## config.mk

```make
export PLATFORM = asap7
export DESIGN_NAME = sev_seg_decoder
export DESIGN_NICKNAME = d
export VERILOG_FILES = /design/src/rtl/sev_seg_pkg.sv /design/src/rtl/sev_seg_decoder_lookup.sv /design/src/rtl/sev_seg_decoder.sv
export SDC_FILE = /design/constraint.sdc
export NUM_CORES = 1
export LEC_CHECK = 0
export BUFFER_PORTS_ARGS = -buffer_cell BUFx4_ASAP7_75t_R
export CAP_MARGIN = 0
export CORE_UTILIZATION = 50
export CORNER = BC
export DETAILED_ROUTE_END_ITERATION = 8
export PLACE_DENSITY = 0.83
export SETUP_SLACK_MARGIN = 30.0
export SLEW_MARGIN = 40
export SYNTH_ARGS = -nofsm -noshare
export SYNTH_HDL_FRONTEND = slang
export SYNTH_HIERARCHICAL = 1
export SYNTH_MINIMUM_KEEP_SIZE = 0
export SYNTH_SLANG_ARGS = --single-unit
```

## constraint.sdc

```tcl
# times in ps, capacitances in fF
create_clock -name clk -period 410 [get_ports clk]
set_input_delay 41 -clock clk [delete_from_list [all_inputs] [get_ports clk]]
set_output_delay 41 -clock clk [all_outputs]
set_load 5 [all_outputs]
```

## src/rtl/sev_seg_pkg.sv

```systemverilog
// Shared definitions for the seven-segment encoder/decoder pair.
package sev_seg_pkg;

  // Active-low segment codes for hex digits 0..F, bit6 = g ... bit0 = a.
  localparam logic [6:0] SEG_CODE [0:15] = '{
    7'h40, 7'h79, 7'h24, 7'h30, 7'h19, 7'h12, 7'h02, 7'h78,
    7'h00, 7'h10, 7'h08, 7'h03, 7'h46, 7'h21, 7'h06, 7'h0E
  };

  // All segments dark.
  localparam logic [6:0] SEG_BLANK = 7'h7F;

  // Sampler state: TRACK waits for a settle, SETTLED waits for the input to move.
  typedef enum logic {
    TRACK   = 1'b0,
    SETTLED = 1'b1
  } dec_state_e;

endpackage

```

## src/rtl/sev_seg_decoder_lookup.sv

```systemverilog
// Reverse lookup of a 7-bit active-low segment pattern to a hex digit.
module sev_seg_lookup
  import sev_seg_pkg::*;
(
  input  logic [6:0] pattern,
  output logic [3:0] digit,
  output logic       match,
  output logic       blank
);

  // Scan the code table; codes are unique so at most one entry hits.
  always_comb begin
    digit = 4'd0;
    match = 1'b0;
    for (int i = 0; i < 16; i++) begin
      if (pattern == SEG_CODE[i]) begin
        digit = 4'(i);
        match = 1'b1;
      end
    end
  end

  assign blank = (pattern == SEG_BLANK);

endmodule

```

## src/rtl/sev_seg_decoder.sv

```systemverilog
// Seven-segment bus scraper: qualifies a stable active-low pattern, decodes it
// to a hex digit plus DP and offers each changed digit on a valid/ready port.
//
// Handshake: a digit transfers on a rising edge where valid_out && ready_in.
// While valid_out is high, hex_out/dp_out are held. ready_in is a don't-care
// while valid_out is low. A digit that arrives while the port is stalled is
// dropped and flagged with overrun.
module sev_seg_decoder
  import sev_seg_pkg::*;
#(
  parameter int STABLE_CYCLES = 4,
  parameter int ERR_W         = 8
) (
  input  logic             clk,
  input  logic             rst,
  input  logic [7:0]       segment_in,
  input  logic             ready_in,
  output logic [3:0]       hex_out,
  output logic             dp_out,
  output logic             valid_out,
  output logic             invalid_pat,
  output logic             overrun,
  output logic [ERR_W-1:0] err_count
);

  localparam logic [7:0] CNT_MAX = 8'(STABLE_CYCLES - 1);

  logic [7:0] seg_q;
  logic [7:0] last_pat;
  logic [7:0] cnt;
  dec_state_e state;
  dec_state_e state_next;

  logic       same;
  logic       settle;
  logic       fresh;
  logic       deliver;
  logic       bad_pat;
  logic       drop;
  logic [3:0] lut_digit;
  logic       lut_match;
  logic       lut_blank;

  sev_seg_lookup u_lookup (
    .pattern (seg_q[6:0]),
    .digit   (lut_digit),
    .match   (lut_match),
    .blank   (lut_blank)
  );

  assign same    = (segment_in == seg_q);
  assign settle  = (state == TRACK) && (cnt == CNT_MAX) && same;
  // A settle on the pattern already reported (glitch recovery) stays silent.
  assign fresh   = settle && (seg_q != last_pat);
  assign deliver = fresh && lut_match;
  assign bad_pat = fresh && !lut_match && !lut_blank;
  assign drop    = deliver && valid_out && !ready_in;

  // Sample the bus and count consecutive identical samples.
  always_ff @(posedge clk or posedge rst) begin
    if (rst) begin
      seg_q    <= 8'hFF;
      last_pat <= 8'hFF;
      cnt      <= 8'd0;
    end else begin
      seg_q <= segment_in;
      if (!same)
        cnt <= 8'd0;
      else if (cnt != CNT_MAX)
        cnt <= cnt + 8'd1;
      if (settle)
        last_pat <= seg_q;
    end
  end

  // State register.
  always_ff @(posedge clk or posedge rst) begin
    if (rst) state <= TRACK;
    else     state <= state_next;
  end

  // Next state: any input change rearms tracking; a settle parks in SETTLED.
  always_comb begin
    state_next = state;
    if (!same)
      state_next = TRACK;
    else if (settle)
      state_next = SETTLED;
  end

  // Output port, error pulses and saturating error counter.
  always_ff @(posedge clk or posedge rst) begin
    if (rst) begin
      hex_out     <= 4'd0;
      dp_out      <= 1'b0;
      valid_out   <= 1'b0;
      invalid_pat <= 1'b0;
      overrun     <= 1'b0;
      err_count   <= '0;
    end else begin
      invalid_pat <= bad_pat;
      overrun     <= drop;
      if (deliver && !drop) begin
        hex_out   <= lut_digit;
        dp_out    <= ~seg_q[7];
        valid_out <= 1'b1;
      end else if (valid_out && ready_in) begin
        valid_out <= 1'b0;
      end
      if ((bad_pat || drop) && (err_count != '1))
        err_count <= err_count + ERR_W'(1);
    end
  end

endmodule
```

==> results of run 1 <==
## cell type report
class | count | share of cell area
clock inverters | 1 | 0.00209
tie cells | 41 | 0.0428
repair buffers | 32 | 0.0777
clock buffers | 7 | 0.0199
well taps | 60 | 0.0418
flip-flops and latches | 41 | 0.371
multi-input cells | 149 | 0.408
inverters | 35 | 0.0366
## state kept, by name, summed over array words and instances, names as in the netlist
name and cells:
dp_out 1, valid_out 1, hex_out 4, last_pat 8, overrun 1, state 1, cnt 8, invalid_pat 1
seg_q 8, err_count 8
## path summary, 6_finish.rpt
check | start | to | slack (ps) | depth (start not counted)
max | seg_q[4] | err_count[0] | 69 | 11
min | segment_in[3] | seg_q[3] | 3 | 1
max reg2reg | seg_q[4] | err_count[0] | 69 | 11
min reg2reg | err_count[5] | err_count[5] | 42 | 1
max in group asynchronous | rst | err_count[3] | 326 | 4
min in group asynchronous | rst | cnt[4] | 14 | 2
## power groups by stage
stage | combinational, mW | sequential [mW] | clock, mW
2_1_floorplan | 0.0292 | 0.113 | 0
3_3_place_gp | 0.0335 | 0.113 | 0
3_5_place_dp | 0.0347 | 0.113 | 0
4_1_cts | 0.0348 | 0.110 | 0.104
5_1_grt | 0.0371 | 0.110 | 0.108
6_report | 0.0356 | 0.110 | 0.103
## cell usage in the layout, fill, tap and decap left out
| cell | n |
|---|---|
| NAND2x1 | 7 |
| OR3x2 | 1 |
| OAI21x1 | 2 |
| XOR2x2 | 19 |
| DFFASRHQNx1 | 41 |
| OR2x2 | 4 |
| AO221x1 | 1 |
| TIEHIx1 | 41 |
| AND5x1 | 5 |
| NOR3x2 | 1 |
| INVx1 | 35 |
| NOR2x1 | 10 |
| AOI211x1 | 1 |
| AND4x1 | 16 |
| XNOR2x2 | 4 |
| INVx4 | 1 |
| BUFx2 | 8 |
| OR4x1 | 8 |
| OR5x1 | 2 |
| AO21x1 | 8 |
| AND3x4 | 1 |
| AOI21x1 | 10 |
| AND5x2 | 2 |
| OAI22x1 | 1 |
| BUFx6f | 2 |
| BUFx3 | 1 |
| BUFx4 | 26 |
| AND3x1 | 11 |
| OR3x1 | 4 |
| AND2x2 | 14 |
| BUFx12 | 2 |
| XNOR2x1 | 2 |
| OA211x2 | 4 |
| OA21x2 | 10 |
| NAND3x1 | 1 |
## timing repair
item	4_1_cts	5_1_grt
setup endpoints to repair	0	0
hold endpoints to repair	0	3
hold buffers	0	3
## routing by layer
layer  vias to the layer above  track usage  part of all wire
M1                         894            -                 -
M2                        1308        0.157              0.40
M3                         136        0.126              0.49
M4                          16       0.0203             0.084
M5                           0       0.0150             0.018
M6                           0            0                 0
M7                           -            0                 0
## logic make-up after synthesis
family | share of synthesized area
buffers and inverters | 0.0728
DFF | 0.441
and+or+nand+nor | 0.255
AOI/OAI and AO/OA | 0.115
xor gates and xnor gates | 0.115
other | 0.00124
## cells in the mapped netlist
cell | count | area share
DFFASRHQNx1 | 41 | 0.44
INVx1 | 35 | 0.043
XOR2x2 | 19 | 0.087
AND4x1 | 16 | 0.046
AND2x2 | 14 | 0.035
AND3x1 | 11 | 0.027
AOI21x1 | 10 | 0.033
NOR2x1 | 10 | 0.025
OA21x2 | 10 | 0.029
AO21x1 | 8 | 0.020
OR4x1 | 8 | 0.023
NAND2x1 | 7 | 0.017
AND5x1 | 5 | 0.017
OA211x2 | 4 | 0.013
OR2x2 | 4 | 0.0099
OR3x1 | 4 | 0.0099
XNOR2x2 | 4 | 0.018
BUFx2 | 3 | 0.0062
BUFx3 | 3 | 0.0075
BUFx6f | 3 | 0.012
AND5x2 | 2 | 0.017
OAI21x1 | 2 | 0.0066
OR5x1 | 2 | 0.0066
XNOR2x1 | 2 | 0.0099
AND3x4 | 1 | 0.0058
AO221x1 | 1 | 0.0041
AOI211x1 | 1 | 0.0050
BUFx4f | 1 | 0.0033
NAND3x1 | 1 | 0.0046
NOR3x2 | 1 | 0.0083
OAI22x1 | 1 | 0.0041
OR3x2 | 1 | 0.0029
TIEHIx1 | 1 | 0.0012
==> impl_results.md, run 1 <==
- Outcome: completed
- Max clock buf depth: 2
- M3 wire length: 274 um
- # Max-Cap Violations: 0
- Slew HR: 0.771
- Setup Buffers After CTS: 0
- Worst-Skew Late Latency: slightly below 40 ps
- Initial Util: 0.523
- Final net count: 316
- Post-Route WL: 558 um
- Syn Area/Cell: 0.149 sq um
- # IOs: 27
- Min Hold Slack: roughly 2.7 ps
- Layout area overhead: 18.8%
- Total CTS buffers: 5
- Cts repair resizes: 0
- Startpoint Class: flip-flop
- Synthesized area: around 35 sq um
- All-Layer GR Usage: 0.0653
- Site row count: 30
- Critical path buffer and inverter count: 1
- Max IR drop VDD: 0.00206 V
- First-pass GRT wire length: ~940 um
- Peak Freq: 2.93 GHz
- PnR worst setup slack: 68.7 ps
- Overall power: 0.249 mW
- Fin. Hold Viols: 0
- Core area: 67.4 sq um
- Crit share post-route: 0.832
- Fin cells: 366
- Tightest Pin Transition: 73.3 ps
- RSZ-0062 raised after global routing: no
- Largest net degree at the start of global routing: 21
- Clock sinks: 41
- Mapped Cells: 236
- Clock root buffer master: BUFx2
- M4 wire len: 47 um
- CP Data Required Time: 438 ps
- DR WL/cell: 1.52 um
- Final Skew: roughly 3.8 ps
- Initial DRC Count: 38
- Synth warn: 33
- Die width: 10.4 um
- Vias per cell: 6.43
- H-tree levels: 2
- 1st-pass router iterations: 4
- M2 WL: ~230 um
- Minimum clock period: 341 ps
- Slowest Stage Delay on Critical Path: 55 ps
- Power per cell area: 5940 nW/um^2
- Slew Limit Fails: 0
- Slowest CP cell: DFFASRHQNx1
- Share of cells above drive strength 1: 0.327
- Synthesis-stage register bit count: 41
- HP Class: primary input to flip-flop
- Number of global-route vias before repair: 2066
- Diode count: 0
- Critical path data arrival time: roughly 370 ps
- Total net switching power: 0.0734 mW
- Filler Cell Count: 360
- Crit. End Element: flip-flop
- Vias: approximately 2.4k
- Worst Path Max Fanout: 9
- Setup violations, final: 0
- RePlAce Congestion: between 0.5 and 0.6
- Fin area: 41.9 sq um
- Final antenna-violating net count: 0
- Port bufs: 26
- Clock power share: 0.415
- Die H: around 10 um
- Post-DP Area: 40.7 sq um
- Seq pwr share: 0.442
- Die ar.: approximately 110 sq um
- Setup TNS: 0 ps
- Register area: 15.5 sq um
- Int Power: 0.175 mW
- Yosys cell types: 33
- CTS tree: done
- Sw frac: 0.295
- DR DRC count: 0
- Multi-input combinational cell area: about 17 sq um
- Worst setup path class: flip-flop to flip-flop
- CP delay by family, top: simple AND/OR/NAND/NOR gates
- Cell Count Post-Placement: 355
- Comb power frac: 0.143
- Total grt overflow: 0
- Post-Place Setup Slack: 74.4 ps
- Seq/Total Area, Yosys: 0.441
- CP cell instances: INVx1 -> NOR3x2 -> OA211x2 -> OA21x2 -> OR3x2 -> OR4x1 -> NOR2x1 -> AO21x1 -> AND2x2 -> AND5x1 -> XNOR2x2
- Detail Placement HPWL: 441 um
- Clock transition at the registers of the reported paths: between 20 and 30 ps
- Leakage: 24.8 nW
- Post-layout util: 0.621
Note: power is estimated with default switching activity, not from simulation.
==> inputs of run 2 (changes only) <==
- PLACE_DENSITY: 0.83 -> 0.86
- clock period: 410 -> 300 ps (I/O delays scaled with it)
==> run 2 against run 1 <==
Net effect:
- die area is the same
- count of clock-buffer cells in the layout is 1 lower
- sequential cell count unchanged
- sequential power rose by 35%
- power rose by 35%
- register-to-register slack lost 50 ps
- maximum frequency up 21%
- critical endpoint unchanged
- largest power group unchanged
- highest routed layer unchanged
==> impl_results.md, run 2 (same netlist as run 1, synthesis figures left out) <==
- Clock root buffer master: BUFx2
- M3 wire length: 320 um (+17%)
- Clock transition at the registers of the reported paths: 29 ps (about the same)
- Setup TNS: 0 ps (unchanged)
- Site row count: 30 (unchanged)
- Peak Freq: 3.56 GHz (+21%)
- Fin. Hold Viols: 0 (unchanged)
- HP Class: primary input to flip-flop
- Port bufs: 26 (unchanged)
- Cell Count Post-Placement: 366 (+3.1%)
- M4 wire len: 55 um (+17%)
- # Max-Cap Violations: 0 (unchanged)
- Filler Cell Count: 325 (-9.7%)
- Vias: 2437 (+3.5%)
- Multi-input combinational cell area: 17.3 sq um (+1.5%)
- Slew Limit Fails: 0 (unchanged)
- Detail Placement HPWL: 459 um (+4.2%)
- Worst Path Max Fanout: 5 (-4)
- Clock sinks: 41 (unchanged)
- Register area: 15.5 sq um (unchanged)
- Die width: 10.4 um (unchanged)
- RSZ-0062 raised after global routing: yes
- Most frequent cells in the layout: 41 x DFFASRHQNx1, 41 x TIEHIx1, 26 x INVx1, 26 x BUFx4, 25 x BUFx3
- DR DRC count: 0 (unchanged)
- Crit. End Element: flip-flop
- Max IR drop VDD: 0.00274 V (+33%)
- Minimum clock period: 281 ps (-60.1 ps)
- Leakage: 27.0 nW (+9.0%)
- CP Data Required Time: 330 ps (-108 ps)
- Core area: 67.4 sq um (unchanged)
- Worst-Skew Late Latency: 42 ps (+3 ps)
- Die ar.: 108 sq um (unchanged)
- All-Layer GR Usage: 0.0721 (+0.00681)
- Vias per cell: 6.15 (-4.3%)
- Total grt overflow: 0 (unchanged)
- Total CTS buffers: 5 (unchanged)
- Final antenna-violating net count: 0 (unchanged)
- Layout area overhead: 27.5%
- DR WL/cell: 1.54 um (+1.2%)
- Final net count: 346 (+9.5%)
- M2 WL: 226 um (+0.44%)
- Critical path data arrival time: 311 ps (-58 ps)
- Post-Route WL: 611 um (+9.5%)
- Number of global-route vias before repair: 2322 (+12%)
- H-tree levels: 2 (unchanged)
- CTS tree: done
- Top sig layer: M5
- Slew HR: 0.603 (-0.168)
- Crit share post-route: 0.937 (+0.105)
- Die H: 10.4 um (unchanged)
- Initial Util: 0.523 (unchanged)
- Setup violations, final: 0 (unchanged)
- Initial DRC Count: 70 (+84%)
- Max clock buf depth: 2 (unchanged)
- Largest net degree at the start of global routing: 21 (unchanged)
- First-pass GRT wire length: 1.04 mm (+11%)
- Worst setup path class: flip-flop to flip-flop
- Outcome: completed
- Fin cells: 396 (+8.2%)
- Share of cells above drive strength 1: 0.420 (+0.0928)
- # IOs: 27 (unchanged)
- Power per cell area: 7500 nW/um^2 (+26%)
- RePlAce Congestion: 0.542 (+0.87%)
- Tightest Pin Transition: 127 ps (+53.9 ps)
- Final Skew: 5.70 ps (+1.88 ps)
- Startpoint Class: flip-flop
- 1st-pass router iterations: 3 (-1)
- Diode count: 0 (unchanged)
==> run 2: changes by cell type in the layout (fill, tap and decap cells not counted), sizes merged <==
| cell | delta |
|---|---|
| CKINVDC | +1 |
| BUF | +29 |
==> run 2: where the power goes <==
part | switching (mW) | internal, mW | total (mW)
logic | 0.0310 | 0.0316 | 0.0627
registers | 0.00207 | 0.147 | 0.149
clock network | 0.0740 | 0.0508 | 0.125
total | 0.107 | 0.230 | 0.337
==> run 2: what timing repair did <==
item / 4_1_cts / 5_1_grt
gates resized for setup: 14 / 0
endpoints found under the setup margin: 13 / 13
endpoints found under the hold margin: 8 / 0
hold buffers: 8 / 0
pin swaps: 13 / 5
setup buffers: 13 / 1
==> run 2: layer usage <==
metal,global-route usage,vias up
M3,0.156,156
M5,0.0119,0
M6,0,0
M1,-,952
M2,0.160,1317
M7,0,-
M4,0.0203,12
==> run 2: worst paths after layout <==
kind,start,endpoint,slack (ps),cells past startpoint
min in group asynchronous,rst,cnt[2],17,2
min,segment_in[2],seg_q[2],2,2
max,seg_q[6],err_count[0],19,12
min reg2reg,err_count[7],err_count[7],42,1
max in group asynchronous,rst,cnt[0],181,4
max reg2reg,seg_q[6],err_count[0],19,12
==> run 2: area by class of cell <==
cell class                 count  share of cell area
clock buffer                   6              0.0133
clock inverter                 2             0.00877
inverter                      35              0.0373
multi-input combinational    149               0.386
sequential                    41               0.346
tap                           60              0.0390
tie                           41              0.0399
timing repair buffer          62               0.130
==> run 2: through the flow <==
stage,total power [mW],utilization,instance area [sq um],hold slack (ps),worst slack (ps)
floorplan,0.195,-,37.3,20.0,2.90
global placement,0.206,0.621,41.8,37.3,14.6
detailed placement,0.206,0.621,41.8,37.3,9.38
CTS,0.336,0.665,44.8,2.21,18.3
global route,0.346,0.667,44.9,0.753,12.4
finish,0.337,0.667,44.9,2.11,18.8
==> run 2: worst max-delay path, stage by stage (launching register included) <==
cell and delay, ps:
DFFASRHQNx1 50, INVx2 13, BUFx6f 17, AND4x1 13, AND2x2 15, OA21x2 17, OR3x2 24, OR4x1 28
NOR2x1 11, AO21x2 16, AND2x4 18, AND5x2 26, XNOR2x2 21
==> inputs of run 3 (changes only) <==
- CORE_ASPECT_RATIO: not set -> 1.1
- SYNTH_HIERARCHICAL: 1 -> not set
- SYNTH_MINIMUM_KEEP_SIZE: 0 -> not set
==> run 3 against run 2 <==
Net effect:
- core utilization shrank 4.1 points
- maximum frequency grew 7.1%
- critical path depth shrank 5
- synthesized area grew 2.9%
- die area grew 2.4%
- hold slack gained 2.1 ps
- synthesized cell count grew 4.7%
- clock power shrank 12%
==> impl_results.md, run 3 <==
- Synthesis-stage register bit count: 41 (unchanged)
- Ranking of synthesized cells by area: DFFASRHQNx1 43%, XOR2x2 6.6%, NAND2x1 5.3%
- Diode count: 0 (unchanged)
- Crit. End Element: flip-flop
- Asr flop ratio synth: 1.00 (unchanged)
- Yosys top cell by area: DFFASRHQNx1
- Final antenna-violating net count: 0 (unchanged)
- Worst Path Max Fanout: 11 (+6)
- RePlAce Congestion: 0.536 (-1.2%)
- Crit share post-route: 0.875 (-0.0625)
- Slowest CP cell: DFFASRHQNx1
- First-pass GRT wire length: 1.00 mm (-3.7%)
- Synth cell count leaders: 41 x DFFASRHQNx1, 33 x INVx1, 22 x NAND2x1
- 1st-pass router iterations: 3 (unchanged)
- Slowest Stage Delay on Critical Path: 62 ps (+12 ps)
- Vias per cell: 6.17 (+0.31%)
- Die H: 10.9 um (+5.2%)
- Mapped Cells: 247 (+4.7%)
- Total net switching power: 0.0963 mW (-10%)
- Initial Util: 0.522 (-0.00134)
- CP Data Required Time: 339 ps (+9 ps)
- Total grt overflow: 0 (unchanged)
- Clock power share: 0.344 (-0.027)
- Top cell type's share of synthesized area: 0.429 (-0.0126)
- Die ar.: 111 sq um (+2.4%)
- Die width: 10.1 um (-2.6%)
- Outcome: completed
- Synth warn: 1 (-97%)
- Clock transition at the registers of the reported paths: 27 ps (-2 ps)
- Site row count: 32 (+6.7%)
- Filler Cell Count: 357 (+9.8%)
- Int Power: 0.223 mW (-3.1%)
- Detail Placement HPWL: 454 um (-1.2%)
- Worst-Skew Late Latency: 40 ps (-3 ps)
- M4 wire len: 54 um (-1.8%)
- DR WL/cell: 1.49 um (-3.2%)
- Power per cell area: 7330 nW/um^2 (-2.3%)
- Largest net degree at the start of global routing: 42 (+100%)
- Crit-path most repeated cell: OR4x1
- Setup violations, final: 0 (unchanged)
- Syn Area/Cell: 0.147 sq um (-1.6%)
- Most frequent cells in the layout: 41 x DFFASRHQNx1, 41 x TIEHIx1, 33 x INVx1, 26 x BUFx4, 22 x NAND2x1
- Worst setup path class: flip-flop to flip-flop
- Fin. Hold Viols: 0 (unchanged)
- Total CTS buffers: 5 (unchanged)
- Core area: 69.5 sq um (+3.2%)
- Comb power frac: 0.158 (-0.028)
- All-Layer GR Usage: 0.0683 (-0.00383)
- Critical path data arrival time: 301 ps (-10 ps)
- Count leader, synth: DFFASRHQNx1
- DR DRC count: 0 (unchanged)
- Peak Freq: 3.81 GHz (+7.1%)
- # IOs: 27 (unchanged)
- Layout area overhead: 20.0%
- Vias: 2426 (-0.45%)
- Clock root buffer master: BUFx2
- H-tree levels: 2 (unchanged)
- Minimum clock period: 262 ps (-18.8 ps)
- Final net count: 339 (-2.0%)
- Seq/Total Area, Yosys: 0.429 (-0.0126)
- Clock sinks: 41 (unchanged)
- CTS tree: done
- Max IR drop VDD: 0.00219 V (-20%)
- Share of cells above drive strength 1: 0.356 (-0.0640)
- M3 wire length: 307 um (-4.1%)
- Slew Limit Fails: 0 (unchanged)
- Max clock buf depth: 2 (unchanged)
- # Max-Cap Violations: 0 (unchanged)
- Slew HR: 0.640 (+0.0376)
- Number of global-route vias before repair: 2250 (-3.1%)
- Post-Route WL: 587 um (-3.9%)
- Port bufs: 26 (unchanged)
- Dominant synthesized flop cell: DFFASRHQNx1
- Sw frac: 0.302 (-0.0161)
- Initial DRC Count: 125 (+79%)
- Leakage: 27.5 nW (+1.8%)
- Startpoint Class: flip-flop
- Seq pwr share: 0.498 (+0.055)
- RSZ-0062 raised after global routing: no
- Yosys cell types: 36 (+9.1%)
- Post-layout util: 0.626 (-0.0406)
- M2 WL: 213 um (-5.8%)
- Setup TNS: 0 ps (unchanged)
- Synthesized area: 36.3 sq um (+2.9%)
- CP cell instances: BUFx3 -> OR4x1 -> OR4x1 -> AND4x2 -> AO221x1 -> OR4x1 -> AND2x4
- HP Class: primary input to flip-flop
- Final Skew: 4.18 ps (-1.53 ps)
- Overall power: 0.319 mW (-5.3%)
- Tightest Pin Transition: 115 ps (-12.0 ps)
[run 3: power by group through the flow]
stage / combinational (mW) / sequential [mW] / clock (mW)
finish: 0.0504 / 0.159 / 0.110
global route: 0.0525 / 0.159 / 0.117
CTS: 0.0472 / 0.160 / 0.110
detailed placement: 0.0449 / 0.165 / 0
global placement: 0.0448 / 0.165 / 0
floorplan: 0.0398 / 0.163 / 0
[run 3: logic make-up after synthesis]
kind of cell	share of synthesized area
compound gates	0.138
xor+xnor	0.105
flops	0.429
other cells	0.00121
buf+inv	0.0768
simple gates	0.251
[run 3: worst paths after layout]
path | startpoint | endpoint | slack (ps) | cells past startpoint
hold / removal | segment_in[7] | seg_q[7] | 4 | 2
max in group asynchronous | rst | seg_q[4] | 218 | 3
setup / recovery | seg_q[3] | hex_out[3] | 38 | 7
hold reg to reg | err_count[5] | err_count[5] | 42 | 1
min in group asynchronous | rst | hex_out[1] | 20 | 3
setup reg to reg | seg_q[3] | hex_out[3] | 38 | 7
[run 3: layer usage]
layer | track usage | vias up | part of all wire
M7 | 0 | - | 0
M6 | 0 | 0 | 0
M5 | 0.0139 | 0 | 0.019
M4 | 0.0236 | 14 | 0.092
M3 | 0.137 | 131 | 0.52
M2 | 0.160 | 1341 | 0.36
M1 | - | 940 | -
[run 3: cell type report]
type,count,area [sq um],share of cell area
Multi-Input combinational cell,161,17.9,0.411
Sequential cell,41,15.5,0.357
Timing Repair Buffer,44,4.23,0.0972
Tap cell,64,1.87,0.0429
Tie cell,41,1.79,0.0412
Inverter,34,1.52,0.0348
Clock buffer,7,0.612,0.0141
Clock inverter,1,0.0729,0.00168
[run 3: timing repair]
| item | CTS | global route |
|---|---|---|
| resized for setup | 0 | 0 |
| hold endpoints to repair | 8 | 0 |
| hold buffers | 8 | 0 |
| setup buffers | 0 | 3 |
| setup endpoints to repair | 0 | 2 |
[run 3: metrics by stage]
step	instances	setup slack, ps	hold WS, ps	cell area, sq um
floorplan	287	70.9	20.0	38.0
global placement	374	42.4	37.4	41.9
detailed placement	374	39.2	37.3	41.9
CTS	390	35.1	3.68	43.1
global route	393	31.5	1.14	43.5
finish	393	37.6	4.18	43.5
[run 3: critical path: cells and delay by family (launching register included)]
kind / cells / cell delay (ps)
flops: 1 / 62
simple gates: 5 / 126
buf+inv: 1 / 28
compound gates: 1 / 44
